Note: the PDK is modified. The flow below ran on IHP SG13G2 with a modified .lib file, in which the cells' delays, pin capacitances and power were randomly rescaled. The results are therefore not those of the original IHP SG13G2. The other PDK files (.lef, .gds, wire RC) are unchanged.

$ cat src/rtl/sram_rd_arbiter_if.sv
//==============================================================================
// Module   : sram_rd_arbiter_if
// Purpose  : Bundles both engine request/response channels and the shared SRAM
//            read port that sram_rd_arbiter sits between.
// Ports    : req/lock/addr   engine -> arbiter request, per requester 0/1
//            gnt             arbiter -> engine, port owned this cycle
//            rvalid/rdata    arbiter -> engine, read data one cycle later
//            dut_sram_read_address / sram_dut_read_data  SRAM read port
// Modports : master - engines and SRAM model (drive requests, SRAM data)
//            slave  - arbiter
// Revision : 1.0  initial release
//==============================================================================
`default_nettype none

interface sram_rd_arbiter_if #(
  parameter int ADDR_W = 12,
  parameter int DATA_W = 16
);
  logic              req0;
  logic              lock0;
  logic [ADDR_W-1:0] addr0;
  logic              gnt0;
  logic              rvalid0;
  logic [DATA_W-1:0] rdata0;

  logic              req1;
  logic              lock1;
  logic [ADDR_W-1:0] addr1;
  logic              gnt1;
  logic              rvalid1;
  logic [DATA_W-1:0] rdata1;

  logic [ADDR_W-1:0] dut_sram_read_address;
  logic [DATA_W-1:0] sram_dut_read_data;

  modport master (
    output req0, lock0, addr0, req1, lock1, addr1, sram_dut_read_data,
    input  gnt0, rvalid0, rdata0, gnt1, rvalid1, rdata1, dut_sram_read_address
  );

  modport slave (
    input  req0, lock0, addr0, req1, lock1, addr1, sram_dut_read_data,
    output gnt0, rvalid0, rdata0, gnt1, rvalid1, rdata1, dut_sram_read_address
  );
endinterface

`default_nettype wire

$ cat src/rtl/sram_rd_arbiter.sv
//==============================================================================
// Module   : sram_rd_arbiter
// Purpose  : Shares one synchronous-read SRAM port (1-cycle latency) between
//            two convolution engines. Round-robin arbitration with an optional
//            bounded lock; read data is steered back to the issuing requester.
// Ports    : clk      clock, rising edge
//            reset_b  asynchronous reset, active HIGH despite the name
//            bus      sram_rd_arbiter_if.slave (requests, grants, read data,
//                     SRAM address/data)
// Revision : 1.0  initial release
//==============================================================================
`default_nettype none

module sram_rd_arbiter #(
  parameter int ADDR_W   = 12,
  parameter int DATA_W   = 16,
  parameter int MAX_HOLD = 16   // 1..255
) (
  input  logic                 clk,
  input  logic                 reset_b,
  sram_rd_arbiter_if.slave     bus
);

  localparam logic [7:0] c_max_hold = 8'(MAX_HOLD);

  // Used both for the lock owner and for the owner of the read in flight.
  typedef enum logic [1:0] {
    OWN_NONE = 2'd0,
    OWN_0    = 2'd1,
    OWN_1    = 2'd2
  } owner_e;

  owner_e              lock_own_q, lock_own_d;
  owner_e              tag_q,      tag_d;
  logic                ptr_q,      ptr_d;
  logic [7:0]          hold_cnt_q, hold_cnt_d;
  logic [ADDR_W-1:0]   last_addr_q, last_addr_d;

  logic                w_cont0, w_cont1;
  logic                w_gnt0,  w_gnt1;
  logic                w_lock_gnt;
  owner_e              w_gnt_own;
  logic [ADDR_W-1:0]   w_addr;
  logic [DATA_W-1:0]   w_rdata0, w_rdata1;

  //--------------------------------------------------------------------------
  // Grant. A lock owner keeps the port until it has used MAX_HOLD locked
  // grants while the other side waits; at that point the normal round-robin
  // path runs, and since every locked grant already moved ptr to the waiter,
  // the waiter wins (forced switch).
  //--------------------------------------------------------------------------
  always_comb begin
    w_cont0 = (lock_own_q == OWN_0) && bus.req0 &&
              ((hold_cnt_q < c_max_hold) || !bus.req1);
    w_cont1 = (lock_own_q == OWN_1) && bus.req1 &&
              ((hold_cnt_q < c_max_hold) || !bus.req0);
    w_gnt0  = 1'b0;
    w_gnt1  = 1'b0;
    // No grant may leave the block while reset is held.
    if (!reset_b) begin
      if (w_cont0) begin
        w_gnt0 = 1'b1;
      end else if (w_cont1) begin
        w_gnt1 = 1'b1;
      end else if (bus.req0 && bus.req1) begin
        if (ptr_q) w_gnt1 = 1'b1;
        else       w_gnt0 = 1'b1;
      end else if (bus.req0) begin
        w_gnt0 = 1'b1;
      end else if (bus.req1) begin
        w_gnt1 = 1'b1;
      end
    end
  end

  //--------------------------------------------------------------------------
  // Next-state: pointer, lock, in-flight tag, held address.
  //--------------------------------------------------------------------------
  always_comb begin
    w_gnt_own   = w_gnt0 ? OWN_0 : OWN_1;
    w_lock_gnt  = (w_gnt0 && bus.lock0) || (w_gnt1 && bus.lock1);
    w_addr      = w_gnt0 ? bus.addr0 : (w_gnt1 ? bus.addr1 : last_addr_q);

    ptr_d       = ptr_q;
    last_addr_d = last_addr_q;
    lock_own_d  = OWN_NONE;
    hold_cnt_d  = 8'd0;
    tag_d       = OWN_NONE;

    if (w_gnt0 || w_gnt1) begin
      ptr_d       = w_gnt0;          // priority passes to the other requester
      last_addr_d = w_addr;
      tag_d       = w_gnt_own;
      // Only the granted requester's lock counts; a lock from the loser is
      // ignored because w_lock_gnt is qualified by the grant.
      if (w_lock_gnt) begin
        lock_own_d = w_gnt_own;
        if (lock_own_q == w_gnt_own) begin
          hold_cnt_d = (hold_cnt_q < c_max_hold) ? hold_cnt_q + 8'd1 : c_max_hold;
        end else begin
          hold_cnt_d = 8'd1;
        end
      end
    end
  end

  always_ff @(posedge clk or posedge reset_b) begin
    if (reset_b) begin
      ptr_q       <= 1'b0;
      lock_own_q  <= OWN_NONE;
      hold_cnt_q  <= 8'd0;
      tag_q       <= OWN_NONE;
      last_addr_q <= '0;
    end else begin
      ptr_q       <= ptr_d;
      lock_own_q  <= lock_own_d;
      hold_cnt_q  <= hold_cnt_d;
      tag_q       <= tag_d;
      last_addr_q <= last_addr_d;
    end
  end

  //--------------------------------------------------------------------------
  // Response steering: the SRAM returns data the cycle after the address, so
  // the registered tag selects which requester sees it.
  //--------------------------------------------------------------------------
  always_comb begin
    w_rdata0 = (tag_q == OWN_0) ? bus.sram_dut_read_data : '0;
    w_rdata1 = (tag_q == OWN_1) ? bus.sram_dut_read_data : '0;
  end

  assign bus.gnt0                  = w_gnt0;
  assign bus.gnt1                  = w_gnt1;
  assign bus.dut_sram_read_address = w_addr;
  assign bus.rvalid0               = (tag_q == OWN_0);
  assign bus.rvalid1               = (tag_q == OWN_1);
  assign bus.rdata0                = w_rdata0;
  assign bus.rdata1                = w_rdata1;

endmodule

`default_nettype wire

$ cat src/flat_wrapper.sv
// flat-port wrapper written by rule: the top's interface ports become plain ports
module sram_rd_arbiter_flat 
#(
  parameter int ADDR_W   = 12,
  parameter int DATA_W   = 16,
  parameter int MAX_HOLD = 16            
)
  (clk, reset_b, bus_req0, bus_lock0, bus_addr0, bus_req1, bus_lock1, bus_addr1, bus_sram_dut_read_data, bus_gnt0, bus_rvalid0, bus_rdata0, bus_gnt1, bus_rvalid1, bus_rdata1, bus_dut_sram_read_address);
  sram_rd_arbiter_if #(.ADDR_W(ADDR_W), .DATA_W(DATA_W)) bus_i ();
  input  logic clk;
  input  logic reset_b;
  input wire logic [$bits(bus_i.req0)-1:0] bus_req0;
  input wire logic [$bits(bus_i.lock0)-1:0] bus_lock0;
  input wire logic [$bits(bus_i.addr0)-1:0] bus_addr0;
  input wire logic [$bits(bus_i.req1)-1:0] bus_req1;
  input wire logic [$bits(bus_i.lock1)-1:0] bus_lock1;
  input wire logic [$bits(bus_i.addr1)-1:0] bus_addr1;
  input wire logic [$bits(bus_i.sram_dut_read_data)-1:0] bus_sram_dut_read_data;
  output wire logic [$bits(bus_i.gnt0)-1:0] bus_gnt0;
  output wire logic [$bits(bus_i.rvalid0)-1:0] bus_rvalid0;
  output wire logic [$bits(bus_i.rdata0)-1:0] bus_rdata0;
  output wire logic [$bits(bus_i.gnt1)-1:0] bus_gnt1;
  output wire logic [$bits(bus_i.rvalid1)-1:0] bus_rvalid1;
  output wire logic [$bits(bus_i.rdata1)-1:0] bus_rdata1;
  output wire logic [$bits(bus_i.dut_sram_read_address)-1:0] bus_dut_sram_read_address;
  assign bus_i.req0 = bus_req0;
  assign bus_i.lock0 = bus_lock0;
  assign bus_i.addr0 = bus_addr0;
  assign bus_i.req1 = bus_req1;
  assign bus_i.lock1 = bus_lock1;
  assign bus_i.addr1 = bus_addr1;
  assign bus_i.sram_dut_read_data = bus_sram_dut_read_data;
  assign bus_gnt0 = bus_i.gnt0;
  assign bus_rvalid0 = bus_i.rvalid0;
  assign bus_rdata0 = bus_i.rdata0;
  assign bus_gnt1 = bus_i.gnt1;
  assign bus_rvalid1 = bus_i.rvalid1;
  assign bus_rdata1 = bus_i.rdata1;
  assign bus_dut_sram_read_address = bus_i.dut_sram_read_address;
  sram_rd_arbiter #(.ADDR_W(ADDR_W), .DATA_W(DATA_W), .MAX_HOLD(MAX_HOLD)) u_core (.clk(clk), .reset_b(reset_b), .bus(bus_i));
endmodule
$ cat config.mk
export PLATFORM = ihp-sg13g2
export DESIGN_NAME = sram_rd_arbiter_flat
export DESIGN_NICKNAME = d
export VERILOG_FILES = /design/src/rtl/sram_rd_arbiter_if.sv /design/src/rtl/sram_rd_arbiter.sv /design/src/flat_wrapper.sv
export SDC_FILE = /design/constraint.sdc
export NUM_CORES = 1
export LEC_CHECK = 0
export BUFFER_PORTS_ARGS = -buffer_cell sg13g2_buf_2
export CORE_MARGIN = 24
export CORE_UTILIZATION = 40
export DETAILED_ROUTE_END_ITERATION = 10
export LIB_FILES = /design/modified/sg13g2_stdcell_typ_1p20V_25C.lib
export PLACE_DENSITY = 0.76
export SLEW_MARGIN = 30
export SYNTH_ARGS = -nofsm -noshare
export SYNTH_HDL_FRONTEND = slang
export SYNTH_SLANG_ARGS = --single-unit
$ cat constraint.sdc
create_clock -name clk -period 0.8 [get_ports clk]
set_clock_uncertainty 0.05 [all_clocks]
set_input_delay 0.04 -clock clk [delete_from_list [all_inputs] [get_ports clk]]
set_output_delay 0.04 -clock clk [all_outputs]
set_load 0.1 [all_outputs]
$ cat ihp-sg13g2_excerpts/config.mk
# Excerpt of ihp-sg13g2/config.mk
# The design's config.mk overrides what is set with ?=.
export DONT_USE_CELLS += \
sg13g2_lgcp_1 \
sg13g2_sighold \
sg13g2_slgcp_1 \
sg13g2_dfrbp_2
export CORE_MARGIN ?= 17.5
export PLACE_DENSITY ?= 0.65
export MIN_ROUTING_LAYER    ?= Metal2
export MAX_ROUTING_LAYER    ?= Metal5
$ cat ihp-sg13g2_excerpts/tech.lef
# Excerpt of ihp-sg13g2/lef/sg13g2_tech.lef
LAYER Metal1
  TYPE ROUTING ;
  DIRECTION HORIZONTAL ;
  PITCH 0.42 ;
  WIDTH 0.16 ;
END Metal1
LAYER Metal2
  TYPE ROUTING ;
  DIRECTION VERTICAL ;
  PITCH 0.48 ;
  WIDTH 0.20 ;
END Metal2
LAYER Metal3
  TYPE ROUTING ;
  DIRECTION HORIZONTAL ;
  PITCH 0.42 ;
  WIDTH 0.20 ;
END Metal3
LAYER Metal4
  TYPE ROUTING ;
  DIRECTION VERTICAL ;
  PITCH 0.48 ;
  WIDTH 0.20 ;
END Metal4
LAYER Metal5
  TYPE ROUTING ;
  DIRECTION HORIZONTAL ;
  PITCH 0.42 ;
  WIDTH 0.20 ;
END Metal5
# Excerpt of ihp-sg13g2/lef/sg13g2_stdcell.lef
SITE CoreSite
  CLASS CORE ;
  SIZE 0.48 BY 3.78 ;
END CoreSite
$ cat ihp-sg13g2_excerpts/setRC.tcl
# Excerpt of ihp-sg13g2/setRC.tcl
# kohm/um and pF/um, for estimates until the routed wires are extracted.
set_layer_rc -layer Metal2 -resistance 2.53519E-03 -capacitance 1.69121E-04
set_layer_rc -layer Metal3 -resistance 1.54329E-03 -capacitance 1.82832E-04
set_layer_rc -layer Metal4 -resistance 6.31424E-04 -capacitance 1.66454E-04
set_layer_rc -layer Metal5 -resistance 6.84051E-04 -capacitance 8.57431E-05
set_wire_rc -signal -resistance 2.07259E-03 -capacitance 1.73072E-04
set_wire_rc -clock -resistance 2.48603E-03 -capacitance 1.44812E-04
$ cat ihp-sg13g2_excerpts/modified/cells.lib
/* modified .lib (not the original values) */
/* An excerpt, not the whole library; the values are the modified ones that the flow read. Cells:
   for some kinds of gate, the type with the most total area after synthesis of run 1. It also
   covers part of the worst setup path after synthesis of run 1. Some of that path's arcs have their
   delay table, with only the index points near the path's slews and loads. Where several tables fit
   an arc's edges, the slowest sets its delay; tables that set no delay on this path are left out.
   Further tables are examples, with their first few index points only. Everything else is left out.
   */
/* /design/modified/sg13g2_stdcell_typ_1p20V_25C.lib (modified) */
library (sg13g2_stdcell_typ_1p20V_25C) {
  delay_model : table_lookup;
  capacitive_load_unit (1,pf);
  leakage_power_unit : "1pW";
  time_unit : "1ns";
  voltage_unit : "1V";
  nom_voltage : 1.2;
  power_lut_template (POWER_7x7ds1) {
    variable_1 : input_transition_time;
    variable_2 : total_output_net_capacitance;
  }
  lu_table_template (TIMING_DELAY_7x7ds1) {
    variable_1 : input_net_transition;
    variable_2 : total_output_net_capacitance;
  }
  power_lut_template (passive_POWER_7x1ds1) {
    variable_1 : input_transition_time;
  }
  cell (sg13g2_a221oi_1) {
    area : 14.5152;
    cell_leakage_power : 131.02;
    pin (Y) {
      direction : "output";
      function : "!((A1*A2)+(B1*B2)+C1)";
      timing () {
        related_pin : "A2";
        timing_sense : negative_unate;
        timing_type : combinational;
        when : "(A1 * B1 * !B2 * !C1)";
        cell_rise (TIMING_DELAY_7x7ds1) {
          index_1 ("0.0186, 0.0966");
          index_2 ("0.039, 0.0648, 0.108");
          values ( \
            "0.364407, 0.545715, 0.849008", \
            "0.389792, 0.571534, 0.874968" \
          );
        }
      }
      internal_power () {
        related_pin : "C1";
        rise_power (POWER_7x7ds1) {
          index_1 ("0.0186, 0.0966, 0.174");
          index_2 ("0.001, 0.0234, 0.039");
          values ( \
            "0.00595669, 0.00645612, 0.00645779", \
            "0.00572767, 0.00607414, 0.00612942", \
            "0.00594281, 0.00608205, 0.00603431" \
          );
        }
      }
    }
    pin (A1) {
      direction : "input";
      capacitance : 0.00284789;
    }
    pin (A2) {
      direction : "input";
      capacitance : 0.00288237;
    }
    pin (B1) {
      direction : "input";
      capacitance : 0.00280755;
    }
    pin (B2) {
      direction : "input";
      capacitance : 0.00289977;
    }
    pin (C1) {
      direction : "input";
      capacitance : 0.00274166;
    }
  }
  cell (sg13g2_and2_1) {
    area : 9.072;
    cell_leakage_power : 101.831;
    pin (X) {
      direction : "output";
      function : "(A*B)";
      timing () {
        related_pin : "A";
        timing_sense : positive_unate;
        timing_type : combinational;
        cell_rise (TIMING_DELAY_7x7ds1) {
          index_1 ("0.0186, 0.0966");
          index_2 ("0.001, 0.0234");
          values ( \
            "0.0338117, 0.0688918", \
            "0.0502285, 0.085805" \
          );
        }
      }
      internal_power () {
        related_pin : "B";
        rise_power (POWER_7x7ds1) {
          index_1 ("0.0186, 0.0966");
          index_2 ("0.001, 0.0234");
          values ( \
            "0.0108069, 0.0113635", \
            "0.010466, 0.0109643" \
          );
        }
      }
    }
    pin (A) {
      direction : "input";
      capacitance : 0.0019832;
    }
    pin (B) {
      direction : "input";
      capacitance : 0.00197817;
    }
  }
  cell (sg13g2_buf_8) {
    area : 23.5872;
    cell_leakage_power : 387.906;
    pin (X) {
      direction : "output";
      function : "A";
      timing () {
        related_pin : "A";
        timing_sense : positive_unate;
        timing_type : combinational;
        cell_fall (TIMING_DELAY_7x7ds1) {
          index_1 ("0.0186, 0.0966");
          index_2 ("0.001, 0.1872");
          values ( \
            "0.0529543, 0.108011", \
            "0.0841663, 0.140239" \
          );
        }
      }
    }
    pin (A) {
      direction : "input";
      capacitance : 0.0077092;
    }
  }
  cell (sg13g2_dfrbpq_1) {
    area : 48.9888;
    cell_leakage_power : 347.151;
    pin (Q) {
      direction : "output";
      function : "IQ";
      timing () {
        related_pin : "CLK";
        timing_sense : non_unate;
        timing_type : rising_edge;
        cell_rise (TIMING_DELAY_7x7ds1) {
          index_1 ("0.0186, 0.0966");
          index_2 ("0.001, 0.0234, 0.039");
          values ( \
            "0.121923, 0.172814, 0.2066", \
            "0.151229, 0.202568, 0.236445" \
          );
        }
      }
    }
    pin (CLK) {
      direction : "input";
      capacitance : 0.00235423;
      internal_power () {
        rise_power (passive_POWER_7x1ds1) {
          index_1 ("0.0186, 0.0966");
          values ( \
            "0.0134771, 0.0130058" \
          );
        }
      }
    }
    pin (D) {
      direction : "input";
      capacitance : 0.00120668;
    }
    pin (RESET_B) {
      direction : "input";
      capacitance : 0.00432366;
    }
    ff (IQ,IQN) {
      clear : "RESET_B'";
      clocked_on : "CLK";
      next_state : "D";
    }
  }
  cell (sg13g2_inv_1) {
    area : 5.4432;
    cell_leakage_power : 34.0217;
    pin (Y) {
      direction : "output";
      function : "!(A)";
      timing () {
        related_pin : "A";
        timing_sense : negative_unate;
        timing_type : combinational;
        cell_fall (TIMING_DELAY_7x7ds1) {
          index_1 ("0.0186, 0.0966");
          index_2 ("0.0648, 0.108, 0.18");
          values ( \
            "0.152079, 0.240719, 0.388428", \
            "0.198704, 0.287376, 0.434991" \
          );
        }
      }
    }
    pin (A) {
      direction : "input";
      capacitance : 0.00255203;
    }
  }
  cell (sg13g2_nand2_1) {
    area : 7.2576;
    pin (Y) {
      direction : "output";
      function : "!(A*B)";
      timing () {
        related_pin : "B";
        timing_sense : negative_unate;
        timing_type : combinational;
        cell_rise (TIMING_DELAY_7x7ds1) {
          index_1 ("0.0966, 0.174, 0.3294, 0.6408");
          index_2 ("0.001, 0.0234");
          values ( \
            "0.0396998, 0.101439", \
            "0.0501128, 0.127756", \
            "0.0638794, 0.168987", \
            "0.0807546, 0.229097" \
          );
        }
      }
    }
    pin (A) {
      direction : "input";
      capacitance : 0.00230874;
    }
    pin (B) {
      direction : "input";
      capacitance : 0.0023825;
    }
  }
  cell (sg13g2_nand2b_1) {
    area : 9.072;
    cell_leakage_power : 87.4602;
    pin (Y) {
      direction : "output";
      function : "!(!A_N*B)";
    }
    pin (A_N) {
      direction : "input";
      capacitance : 0.00179374;
    }
    pin (B) {
      direction : "input";
      capacitance : 0.0024203;
    }
  }
  cell (sg13g2_nor2_1) {
    area : 7.2576;
    cell_leakage_power : 68.8265;
    pin (Y) {
      direction : "output";
      function : "!(A+B)";
    }
    pin (A) {
      direction : "input";
      capacitance : 0.00288865;
    }
    pin (B) {
      direction : "input";
      capacitance : 0.00277311;
    }
  }
  cell (sg13g2_nor3_2) {
    area : 16.3296;
    pin (Y) {
      direction : "output";
      function : "!(A+B+C)";
      timing () {
        related_pin : "C";
        timing_sense : negative_unate;
        timing_type : combinational;
        cell_fall (TIMING_DELAY_7x7ds1) {
          index_1 ("0.0186, 0.0966");
          index_2 ("0.001, 0.0468");
          values ( \
            "0.0120537, 0.0412713", \
            "0.0238648, 0.0668036" \
          );
        }
      }
    }
    pin (A) {
      direction : "input";
      capacitance : 0.00547171;
    }
    pin (B) {
      direction : "input";
      capacitance : 0.00546421;
    }
    pin (C) {
      direction : "input";
      capacitance : 0.00529326;
    }
  }
  cell (sg13g2_o21ai_1) {
    area : 9.072;
    cell_leakage_power : 116.509;
    pin (Y) {
      direction : "output";
      function : "!((A1+A2)*B1)";
      timing () {
        related_pin : "A1";
        timing_sense : negative_unate;
        timing_type : combinational;
        cell_rise (TIMING_DELAY_7x7ds1) {
          index_1 ("0.0186, 0.0966");
          index_2 ("0.001, 0.0234, 0.039");
          values ( \
            "0.0594889, 0.199028, 0.294576", \
            "0.08486, 0.227868, 0.323668" \
          );
        }
      }
    }
    pin (A1) {
      direction : "input";
      capacitance : 0.00316926;
    }
    pin (A2) {
      direction : "input";
      capacitance : 0.00314016;
    }
    pin (B1) {
      direction : "input";
      capacitance : 0.00301705;
    }
  }
  cell (sg13g2_or2_2) {
    area : 10.8864;
    cell_leakage_power : 178.206;
    pin (X) {
      direction : "output";
      function : "(A+B)";
      timing () {
        related_pin : "A";
        timing_sense : positive_unate;
        timing_type : combinational;
        cell_rise (TIMING_DELAY_7x7ds1) {
          index_1 ("0.0186, 0.0966");
          index_2 ("0.001, 0.0468, 0.078");
          values ( \
            "0.0525961, 0.109168, 0.143654", \
            "0.0854164, 0.142595, 0.177068" \
          );
        }
      }
    }
    pin (A) {
      direction : "input";
      capacitance : 0.00257889;
    }
    pin (B) {
      direction : "input";
      capacitance : 0.00239781;
    }
  }
  cell (sg13g2_xnor2_1) {
    area : 14.5152;
    cell_leakage_power : 132.442;
    pin (Y) {
      direction : "output";
      function : "!(A^B)";
      timing () {
        related_pin : "A";
        timing_sense : non_unate;
        timing_type : combinational;
        cell_rise (TIMING_DELAY_7x7ds1) {
          index_1 ("0.0186, 0.0966");
          index_2 ("0.001, 0.0234");
          values ( \
            "0.0397092, 0.136083", \
            "0.0598146, 0.159566" \
          );
        }
      }
    }
    pin (A) {
      direction : "input";
      capacitance : 0.00584666;
    }
    pin (B) {
      direction : "input";
      capacitance : 0.00529184;
    }
  }
}
# results with the modified .lib
Word level (Yosys, flattened, before mapping):

Index checks and enable logic that the tools add are counted.
W data, S select, Z words.

* $add $sub $neg: 1
* $lt $le $gt $ge: 1
* equality and inequality tests: 5
* muxes and demuxes: 25
* reduce and logical (&&, ||, !) cells: 13

Operators by type and width (number)
* $mux W16: 2
* $mux W8: 4
* $mux W12: 2
* $mux W1: 13
* $add A8 B1 Y8 const B: 1
* $lt A8 B5 Y1 const B: 1
* $mux W2: 4
* $logic_and A1 B1 Y1: 7
* $eq A2 B1 Y1 const B: 2
* $eq A2 B2 Y1 const B: 2
* $logic_or A1 B1 Y1: 4
* $eq A2 B2 Y1: 1
* $logic_not A1 Y1: 2

* register bits: 25
* bits of input ports: 46
* output and inout bits: 48
* logic and storage cells: 50

Logic depth before layout (Yosys ltp):

Gate-level depths: netlist of run 1.

* depth in word-level cells: 11
* depth in mapped cells: 6

Worst setup path before layout of run 1:

No wires, ideal clock.

* kind: input -> output
* from: input reset_b
* to: output bus_dut_sram_read_address[10]
* data arrival time: 1290 ps
* setup slack: -580 ps
* cell stages on the path: 5
* buffers on the path: 1
* cell sequence: inv_1 > nand2_1 > nor3_2 > buf_8 > a221oi_1

* elaborated cells on any way between the ends: 4

RTL lines
* from (decl): RTL line flat_wrapper.sv:11 `input logic reset_b;`
* $mux W1: RTL line sram_rd_arbiter.sv:60 `if (!reset_b) begin`
* net bus_gnt0: RTL line flat_wrapper.sv:19 `output wire logic [$bits(bus_i.gnt0)-1:0] bus_gnt0;`
* $mux W12: RTL line sram_rd_arbiter.sv:82 `w_addr = w_gnt0 ? bus.addr0 : (w_gnt1 ? bus.addr1 : last_addr_q);`
* to (decl): RTL line flat_wrapper.sv:25 `output wire logic [$bits(bus_i.dut_sram_read_address)-1:0] bus_dut_sram_read_address;`

The timed path passes the listed nets, and every way through them passes these cells.

Worst setup path in the final report of run 1:

* from: register u_core.ptr_q
* to: output bus_dut_sram_read_address[11]

* cells in the longest elaborated chain, start to end: 7
* elaborated cells on any way between the ends: 12

RTL lines
* from (decl): RTL line sram_rd_arbiter.sv:35 `logic ptr_q, ptr_d;`
* from (signal assigned): RTL line sram_rd_arbiter.sv:115 `ptr_q <= ptr_d;`
* $mux W1: RTL line sram_rd_arbiter.sv:66 `if (ptr_q) w_gnt1 = 1'b1;`
* $mux W1: RTL line sram_rd_arbiter.sv:65 `end else if (bus.req0 && bus.req1) begin`
* $mux W1: RTL line sram_rd_arbiter.sv:63 `end else if (w_cont1) begin`
* $mux W1: RTL line sram_rd_arbiter.sv:61 `if (w_cont0) begin`
* $mux W1: RTL line sram_rd_arbiter.sv:60
* $mux W12: RTL line sram_rd_arbiter.sv:82
* $mux W12 *: RTL line sram_rd_arbiter.sv:82

Every way passes the cells marked *; elsewhere a longest branch is shown, timed or not.

Use of the excerpt's cells after synthesis of run 1:

Instances and area
* dfrbpq_1: number 22, area 1077.8 um^2
* a221oi_1: number 24, area 348.4 um^2
* and2_1: number 35, area 317.5 um^2
* nor2_1: number 21, area 152.4 um^2
* inv_1: number 26, area 141.5 um^2
* buf_8: number 5, area 117.9 um^2
* nand2b_1: number 7, area 63.5 um^2
* nand2_1: number 7, area 50.8 um^2
* nor3_2: number 2, area 32.7 um^2
* xnor2_1: number 2, area 29.0 um^2
* o21ai_1: number 2, area 18.1 um^2
* or2_2: number 1, area 10.9 um^2
* types not in the excerpt (10): number 25, area 246.6 um^2
* total: number 179, area 2607.2 um^2

Slew, load and delay along the worst setup path after synthesis of run 1:

No wires, ideal clock.

* kind: input -> output
* input arrival: 0.0400 ns

Arcs
* inv_1: pins A to Y, edges rise to fall, slew at the input 0.0000 ns, load capacitance 0.0972 pF, arc delay 0.2076 ns
* nand2_1: pins B to Y, edges fall to rise, slew at the input 0.2749 ns, load capacitance 0.0084 pF, arc delay 0.0907 ns
* nor3_2: pins C to Y, edges rise to fall, slew at the input 0.0706 ns, load capacitance 0.0351 pF, arc delay 0.0485 ns
* buf_8: pins A to X, edges fall to fall, slew at the input 0.0403 ns, load capacitance 0.1258 pF, arc delay 0.0987 ns
* a221oi_1: pins A2 to Y, edges fall to rise, slew at the input 0.0522 ns, load capacitance 0.1000 pF, arc delay 0.8040 ns

* data arrival time: 1.2895 ns
* required time: 0.7100 ns
* setup slack: -0.5795 ns

# results with the modified .lib
==> results of run 1 <==
-- final timing paths --
kind | end | start | cells past startpoint | slack (ns)
min reg2reg | u_core.last_addr_q[7] | u_core.last_addr_q[7] | 2 | 0.20
min | u_core.last_addr_q[5] | bus_addr1[5] | 3 | 0.02
max reg2reg | u_core.last_addr_q[10] | u_core.ptr_q | 8 | -0.14
max in group asynchronous | u_core.last_addr_q[6] | reset_b | 5 | 0.20
max | bus_dut_sram_read_address[11] | u_core.ptr_q | 6 | -0.27
min in group asynchronous | u_core.hold_cnt_q[4] | reset_b | 3 | 0.14
-- sequential cells by signal, indices dropped and copies added (netlist names) --
| register | count |
|---|---|
| u_core.last_addr_q | 12 |
| u_core.ptr_q | 1 |
| u_core.lock_own_q | 2 |
| u_core.hold_cnt_q | 5 |
| u_core.tag_q | 2 |
-- critical path, cell delays in order, from the launching register on --
cell and delay, ns:
dfrbpq_2 0.14, nand2b_1 0.07, o21ai_1 0.13, nor3_2 0.07, buf_8 0.07, a221oi_1 0.20, buf_8 0.14
-- layer usage --
metal | global-route usage [%] | vias up | part of all wire (%)
Metal1 | - | 961 | -
Metal2 | 20.5 | 953 | 50
Metal3 | 11.7 | 102 | 44
Metal4 | 0.229 | 0 | 6.1
Metal5 | 0 | - | 0
-- cell type report --
type	count	area share [%]
clock buffers	6	1.62
clock inverters	2	0.221
inverters	26	2.94
multi-input cells	123	25.8
flip-flops and latches	22	21.9
repair buffers	167	47.5
-- cell usage after synthesis --
library cell | number | share of area (%)
or2_2 | 1 | 0.42
nor3_2 | 2 | 1.3
nand3_1 | 2 | 0.70
dfrbpq_1 | 22 | 41
a221oi_1 | 24 | 13
nor3_1 | 2 | 0.70
o21ai_1 | 2 | 0.70
inv_1 | 26 | 5.4
xnor2_1 | 2 | 1.1
nor2_1 | 21 | 5.8
nand2_1 | 7 | 1.9
nand4_1 | 1 | 0.42
xor2_1 | 1 | 0.56
a21oi_2 | 2 | 1.1
buf_8 | 5 | 4.5
nand2b_1 | 7 | 2.4
nor2b_1 | 6 | 2.1
a22oi_1 | 3 | 1.2
a21oi_1 | 4 | 1.4
and2_1 | 35 | 12
buf_1 | 3 | 0.84
nor4_1 | 1 | 0.42
-- power by group --
part           internal, W  switching (W)
Sequential         0.00196      0.0000295
Clock             0.000217       0.000234
Combinational     0.000614       0.000980
Total              0.00279        0.00124
-- kinds of logic after synthesis --
logic type	count (synthesis)	synth area share (%)
AOI/OAI and AO/OA	35	17.8
xor gates and xnor gates	3	1.67
buffers and inverters	34	10.8
DFF	22	41.3
and+or+nand+nor	85	28.4
-- timing repair --
item                                    in CTS  in global routing
setup buffers                               15                 15
pin swaps                                    9                 13
hold endpoints to repair                    12                  0
endpoints found under the setup margin      44                 54
hold buffers                                22                  0
resized for setup                           37                 50
-- metrics by stage --
| stage | instances | TNS, ns | cell area, um^2 |
|---|---|---|---|
| 6_report | 346 | -3.92 | 4930 |
| 5_1_grt | 346 | -5.74 | 4930 |
| 4_1_cts | 340 | -2.67 | 4580 |
| 3_5_place_dp | 296 | -0.111 | 3790 |
| 3_3_place_gp | 296 | 0 | 3790 |
| 2_1_floorplan | 179 | -6.31 | 2620 |
==> flow_metrics.py, run 1 <==
metrics = {
    "die": {
        "row_count": 20,
        "taps": 0,
        "num_io_pins": 94,
        "dieHeight_um": 129,
        "die_width_um": 129,
        "start_util_pct": 42.8,
        "core_um2": 6100,
        "die_area_um2": 16600,
    },
    "route": {
        "metal2_length_mm": 5.31,
        "drc": 0,
        "vias": 2016,
        "wl_metal3_mm": 4.61,
        "dr.pass1.iters": 4,
        "viasPerCell": 5.83,
        "wire_per_inst_um": 30.5,
        "wl_mm": 10.6,
        "drt-initial-drc-count": 213,
        "route.metal4.wl_um": 641,
        "ant_nets": 0,
    },
    "finish": {
        "seq_area_um2": 1080,
        "syn_to_final_growth_pct": 89.1,
        "layout_common_cells": "buf_2, and2_1, buf_4",
        "nFillCells": 187,
        "diodes": 0,
        "fin_util_pct": 80.9,
        "drive_gt1_share_pct": 41.0,
        "multi_input_area_um2": 1270,
        "layout_commonest_cell": "buf_2",
        "finalNetCount": 391,
    },
    "job": {
        "maxCapViolCount": 0,
    },
    "grt": {
        "grt_pass1_wl_mm": 14.0,
        "grt_pass1_vias": 1881,
        "grt_usage_pct": 7.83,
        "grt_max_degree": 9,
        "antenna_found_initial": 0,
        "grt_overflow": 0,
    },
    "sta": {
        "hold_ws_ns": 0.0185,
        "tightest_slew_ns": 0.220,
        "final_max_slew_viol_count": 0,
        "drv_fanout": 0,
        "setup_viol": 26,
        "rsz0062_at_grt": "true",
        "post-route-min-period_ns": 1.07,
        "fmax_mhz": 936,
        "worst_slack_ns": -0.268,
        "period_share_pct": 134,
        "hold_viol_final": 0,
        "max-slew-margin-rel_pct": 91.2,
    },
    "setup_path": {
        "path_class": "reg -> out",
        "crit_path_end_kind": "output pin",
        "required_ns": 0.71,
        "path_max_fanout": 4,
        "crit_arrival_ns": 0.98,
        "critPathLaunchType": "flip-flop",
    },
    "yosys": {
        "syn-cell-area_um2": 2610,
        "synth_seq_cells": 22,
        "synth_fp_nets": 225,
        "yosysSeqAreaShare_pct": 41.3,
        "ys_warn_count": 1,
        "avgSynthCellArea_um2": 14.6,
        "syn_inst": 179,
        "ys_types": 22,
    },
    "power_and_ir_drop": {
        "power_w": 0.00403,
        "p_leak_nw": 94.8,
        "vdd_drop_max_uv": 8840,
        "powerDensity_nw_per_um2": 818,
    },
    "clock_network": {
        "clk_latency_ns": 0.16,
        "cts_root_buf": "buf_4",
        "ctsLongestPathBuffers": 2,
        "cts_buffers": 5,
        "cts_htree_levels": 2,
        "cts_tree": "built",
        "cts_sinks": 22,
        "clk_pin_slew_ns": 0.04,
    },
    "placed_design": {
        "dp_hpwl_mm": 6.42,
        "io_buffer_count": 93,
        "place_worst_setup_slack_ns": -0.0173,
        "gp_congestion": 0.585,
    },
    "run_status": {
        "violations": "negative setup slack",
        "status": "finished, violations left",
    },
    "worst_hold_path": {
        "min_path_type": "in -> reg",
    },
}
Note: power is estimated with default switching activity, not from simulation.
==> run 2, diff against run 1 <==
- PLACE_DENSITY: 0.76 -> 0.78
# results with the modified .lib
==> run 2 against run 1 <==
Effect of this change:
- the flow still finishes with violations (negative setup slack)
- sequential share of layout area grew 0.71 points
- first-iteration DRC count shrank 3.3%
- hold slack lost 0.0067 ns
- worst setup slack gained 0.020 ns
- sequential power is essentially flat
- non-clock buffer count shrank 8
- clock-buffer cell count shrank 1
- critical path depth grew 2
- final cell count shrank 2.6%
- flip-flop and latch count is the same
- routed wire length shrank 8.7%
==> flow_metrics.py, run 2 (same netlist as run 1, synthesis figures left out) <==
metrics = {
    "run_status": {
        "status": "finished, violations left",
        "violations": "negative setup slack",
    },
    "setup_path": {
        "startpoint": "u_core.ptr_q",
        "reg2reg_depth": 8,
        "path_class": "reg -> out",
        "crit_path_end_kind": "output pin",
        "critPathLaunchType": "flip-flop",
        "crit_arrival_ns": 0.96,
        "path_max_fanout": 7,
        "required_ns": 0.71,
        "worstReg2RegStart": "u_core.ptr_q",
        "worst-r2r-setup-slack_ns": -0.07,
        "rr_endpoint": "u_core.last_addr_q[4]",
    },
    "finish": {
        "fin_util_pct": 78.5,
        "reg.largest.list": "u_core.last_addr_q: 12 flops, u_core.hold_cnt_q: 5 flops",
        "largest-register": "u_core.last_addr_q",
        "layout_common_cells": "buf_2, and2_1, buf_8",
        "layout_commonest_cell": "buf_2",
        "largest_reg_flops": 12,
        "syn_to_final_growth_pct": 83.4,
        "instances_no_fill": 337,
        "diodes": 0,
        "drive_gt1_share_pct": 38.6,
        "finalNetCount": 383,
    },
    "placed_design": {
        "dp_cells": 294,
        "gp_congestion": 0.588,
        "dp_hpwl_mm": 6.46,
        "place_worst_setup_slack_ns": -0.0271,
        "io_buffer_count": 93,
    },
    "sta": {
        "tightest_slew_ns": 0.188,
        "worst_slack_ns": -0.248,
        "hold_ws_ns": 0.0118,
        "post-route-min-period_ns": 1.05,
        "rsz0062_at_grt": "true",
        "fmax_mhz": 954,
        "setup_viol": 22,
        "max-slew-margin-rel_pct": 92.5,
        "drv_fanout": 0,
        "period_share_pct": 131,
        "hold_viol_final": 0,
        "final_max_slew_viol_count": 0,
    },
    "route": {
        "route.metal4.wl_um": 426,
        "drt-initial-drc-count": 206,
        "dr.pass1.iters": 4,
        "wl_mm": 9.65,
        "ant_nets": 0,
        "metal2_length_mm": 5.06,
        "drc": 0,
        "viasPerCell": 5.66,
        "vias": 1908,
        "wire_per_inst_um": 28.6,
        "wl_metal3_mm": 4.17,
    },
    "grt": {
        "grtUsagemetal3_pct": 11.7,
        "grt_max_degree": 9,
        "metal4_usage_pct": 0.0860,
        "grt_pass1_wl_mm": 13.7,
        "grt_usage_pct": 7.65,
        "use_metal2_pct": 19.8,
        "grt_overflow": 0,
        "grt_pass1_vias": 1905,
        "antenna_found_initial": 0,
        "busiest_layer": "Metal2",
    },
    "clock_network": {
        "ctsLongestPathBuffers": 2,
        "cts_sinks": 22,
        "cts_root_buf": "buf_4",
        "clk_latency_ns": 0.16,
        "clk_pin_slew_ns": 0.04,
        "cts_tree": "built",
        "cts_htree_levels": 2,
        "cts_buffers": 5,
    },
    "die": {
        "die_width_um": 129,
        "start_util_pct": 42.8,
        "row_count": 20,
        "dieHeight_um": 129,
        "die_area_um2": 16600,
        "num_io_pins": 94,
        "taps": 0,
        "core_um2": 6100,
    },
    "worst_hold_path": {
        "min_path_type": "in -> reg",
        "hold_path_depth": 4,
        "min_to": "u_core.hold_cnt_q[1]",
        "hp-start": "reset_b",
    },
    "power_and_ir_drop": {
        "p_leak_nw": 96.4,
        "vdd_drop_max_uv": 9960,
        "powerDensity_nw_per_um2": 828,
    },
    "job": {
        "maxCapViolCount": 0,
    },
}
run 2: per-layer routing:
metal   part of all wire [%]  up-vias
Metal1                     -      947
Metal2                    52      892
Metal3                    43       69
Metal4                   4.4        0
Metal5                     0        -
run 2: layout make-up:
type | instances | area, um^2
Sequential cell | 22 | 1080
Multi-Input combinational cell | 123 | 1260
Clock inverter | 2 | 10.9
Clock buffer | 5 | 72.6
Inverter | 26 | 145
Timing Repair Buffer | 159 | 2210
Fill cell | 223 | 1310
run 2: stage by stage:
stage	power (W)	setup TNS (ns)	instance area, um^2
after floorplan	0.00290	-6.31	2620
after global routing	0.00408	-4.31	4780
final	0.00396	-3.01	4780
after global placement	0.00330	-0.0382	3770
after CTS	0.00384	-1.86	4490
after detailed placement	0.00331	-0.0991	3770
run 2: report_power, final:
part	internal (W)	switching [W]
sequential	0.00196	0.0000279
clock	0.000205	0.000235
combinational	0.000578	0.000951
run 2: critical path, stage by stage, from the launching register on:
cell      delay [ns]
dfrbpq_2        0.15
buf_1           0.08
nand2_2         0.05
nor2_2          0.04
nor3_2          0.02
buf_8           0.07
buf_8           0.07
a221oi_1        0.18
buf_8           0.13
run 2: worst max path at each step:
| stage | slack (ns) | cells after the start | to |
|---|---|---|---|
| after global routing | -0.29 | 8 | bus_dut_sram_read_address[11] |
| after floorplan | -0.54 | 6 | bus_dut_sram_read_address[10] |
| after global placement | -0.02 | 7 | bus_dut_sram_read_address[10] |
| after detailed placement | -0.03 | 6 | u_core.last_addr_q[4] |
| final | -0.25 | 8 | bus_dut_sram_read_address[7] |
| after CTS | -0.16 | 6 | bus_dut_sram_read_address[2] |
run 2: timing repair:
action | 4_1_cts | 5_1_grt
gates resized for setup | 37 | 34
endpoints found under the hold margin | 13 | 0
pin swaps | 4 | 12
setup buffers | 6 | 7
setup endpoints to repair | 47 | 57
hold buffers | 24 | 0
==> run 3, diff against run 2 <==
- PLACE_DENSITY: 0.78 -> 0.76
- RECOVER_POWER: default -> 25
# results with the modified .lib
==> run 3 against run 2 <==
Effect of this change:
- the run still ends with negative setup slack unresolved
- non-clock buffer count rose by 8
- hold slack better by 0.0066 ns
- final cell count up 2.7%
- total power grew 1.9%
- first-iteration DRC count increased by 3.4%
- core utilization rose by 2.4 points
- largest cell class unchanged
- sequential power barely moved
- die area did not move
==> flow_metrics.py, run 3 (same netlist as run 1, synthesis figures left out) <==
metrics = {
    "run_status": {
        "status": "finished, violations left",
        "violations": "negative setup slack",
    },
    "grt": {
        "antenna_found_initial": 0,
        "grt_max_degree": 9,
        "grt_overflow": 0,
        "grt_pass1_wl_mm": 14.0,
        "grt_usage_pct": 7.83,
        "grt_pass1_vias": 1881,
    },
    "sta": {
        "max-slew-margin-rel_pct": 91.2,
        "final_max_slew_viol_count": 0,
        "drv_fanout": 0,
        "setup_viol": 26,
        "rsz0062_at_grt": "true",
        "worst_slack_ns": -0.265,
        "period_share_pct": 133,
        "post-route-min-period_ns": 1.06,
        "hold_viol_final": 0,
        "fmax_mhz": 939,
        "tightest_slew_ns": 0.220,
    },
    "die": {
        "num_io_pins": 94,
        "taps": 0,
        "die_width_um": 129,
        "die_area_um2": 16600,
        "row_count": 20,
        "core_um2": 6100,
        "start_util_pct": 42.8,
        "dieHeight_um": 129,
    },
    "clock_network": {
        "cts_root_buf": "buf_4",
        "cts_sinks": 22,
        "ctsLongestPathBuffers": 2,
        "cts_tree": "built",
        "clk_pin_slew_ns": 0.04,
        "clk_latency_ns": 0.16,
        "cts_htree_levels": 2,
        "cts_buffers": 5,
    },
    "placed_design": {
        "post_dp_cell_area_um2": 3790,
        "place_worst_setup_slack_ns": -0.0173,
        "io_buffer_count": 93,
        "gp_congestion": 0.585,
        "dp_hpwl_mm": 6.42,
    },
    "route": {
        "drt-initial-drc-count": 213,
        "vias": 2011,
        "drc": 0,
        "wl_mm": 10.6,
        "wire_per_inst_um": 30.6,
        "ant_nets": 0,
        "viasPerCell": 5.81,
        "dr.pass1.iters": 4,
    },
    "setup_path": {
        "path_max_fanout": 4,
        "crit_path_end_kind": "output pin",
        "critPathLaunchType": "flip-flop",
        "path_class": "reg -> out",
        "crit_arrival_ns": 0.97,
        "required_ns": 0.71,
    },
    "finish": {
        "syn_to_final_growth_pct": 88.9,
        "layout_commonest_cell": "buf_2",
        "largest_reg_flops": 12,
        "drive_gt1_share_pct": 40.5,
        "finalNetCount": 391,
        "largest-register": "u_core.last_addr_q",
        "diodes": 0,
        "layout_common_cells": "buf_2, and2_1, buf_4",
        "design_area_um2": 4930,
        "reg.largest.list": "u_core.last_addr_q: 12 flops, u_core.hold_cnt_q: 5 flops",
    },
    "worst_hold_path": {
        "min_path_type": "in -> reg",
    },
    "power_and_ir_drop": {
        "powerDensity_nw_per_um2": 819,
        "p_leak_nw": 94.7,
        "vdd_drop_max_uv": 8840,
    },
    "job": {
        "maxCapViolCount": 0,
    },
}
-- run 3: cell types whose count changed in the layout (fill, tap and decap cells not counted), sizes merged --
cell,change
buf,+11
dlygate4sd3,-2
-- run 3: stage by stage --
stage / power [W] / instances / utilization (%) / hold WS (ns) / setup TNS [ns]
2_1_floorplan: 0.00290 / 179 / - / 0.0419 / -6.31
3_3_place_gp: 0.00330 / 296 / 62.1 / 0.106 / 0
3_5_place_dp: 0.00331 / 296 / 62.1 / 0.105 / -0.111
4_1_cts: 0.00388 / 340 / 75.2 / 0.000343 / -2.67
5_1_grt: 0.00416 / 346 / 80.8 / 0.00934 / -5.74
6_report: 0.00403 / 346 / 80.8 / 0.0184 / -3.86
-- run 3: per-layer routing --
| metal | global-route usage, % | part of all wire (%) | vias to the layer above | wire length, um |
|---|---|---|---|---|
| Metal3 | 11.7 | 44 | 101 | 4630 |
| Metal1 | - | - | 962 | - |
| Metal2 | 20.5 | 50 | 948 | 5280 |
| Metal5 | 0 | 0 | - | 0 |
| Metal4 | 0.229 | 6.3 | 0 | 664 |
-- run 3: worst paths after layout --
path | start | to | slack [ns] | cells after the start
max reg2reg | u_core.ptr_q | u_core.last_addr_q[10] | -0.14 | 8
max in group asynchronous | reset_b | u_core.last_addr_q[6] | 0.18 | 5
min reg2reg | u_core.last_addr_q[7] | u_core.last_addr_q[7] | 0.20 | 2
min in group asynchronous | reset_b | u_core.hold_cnt_q[4] | 0.16 | 3
min | bus_addr1[5] | u_core.last_addr_q[5] | 0.02 | 3
max | u_core.ptr_q | bus_dut_sram_read_address[11] | -0.26 | 6
-- run 3: worst max-delay path, stage by stage (launching register included) --
cell      delay [ns]
dfrbpq_2        0.14
nand2b_1        0.07
o21ai_1         0.13
nor3_2          0.07
buf_8           0.07
a221oi_1        0.20
buf_8           0.14
-- run 3: power by group --
group	internal [W]	switching, W	total [W]
Sequential	0.00196	0.0000297	0.00199
Clock	0.000217	0.000233	0.000450
Combinational	0.000614	0.000979	0.00159
Total	0.00279	0.00124	0.00403
-- run 3: area by class of cell --
cell class                      instances  area, um^2
Clock inverter                          2        10.9
Inverter                               26         143
Sequential cell                        22        1080
Fill cell                             188        1170
Multi-Input combinational cell        123        1270
Timing Repair Buffer                  167        2340
Clock buffer                            6        79.8
-- run 3: what timing repair did --
item,4_1_cts,5_1_grt
gates resized for setup,37,50
pin swaps,9,13
hold buffers,22,0
hold endpoints to repair,12,0
setup buffers,15,15
endpoints found under the setup margin,44,54
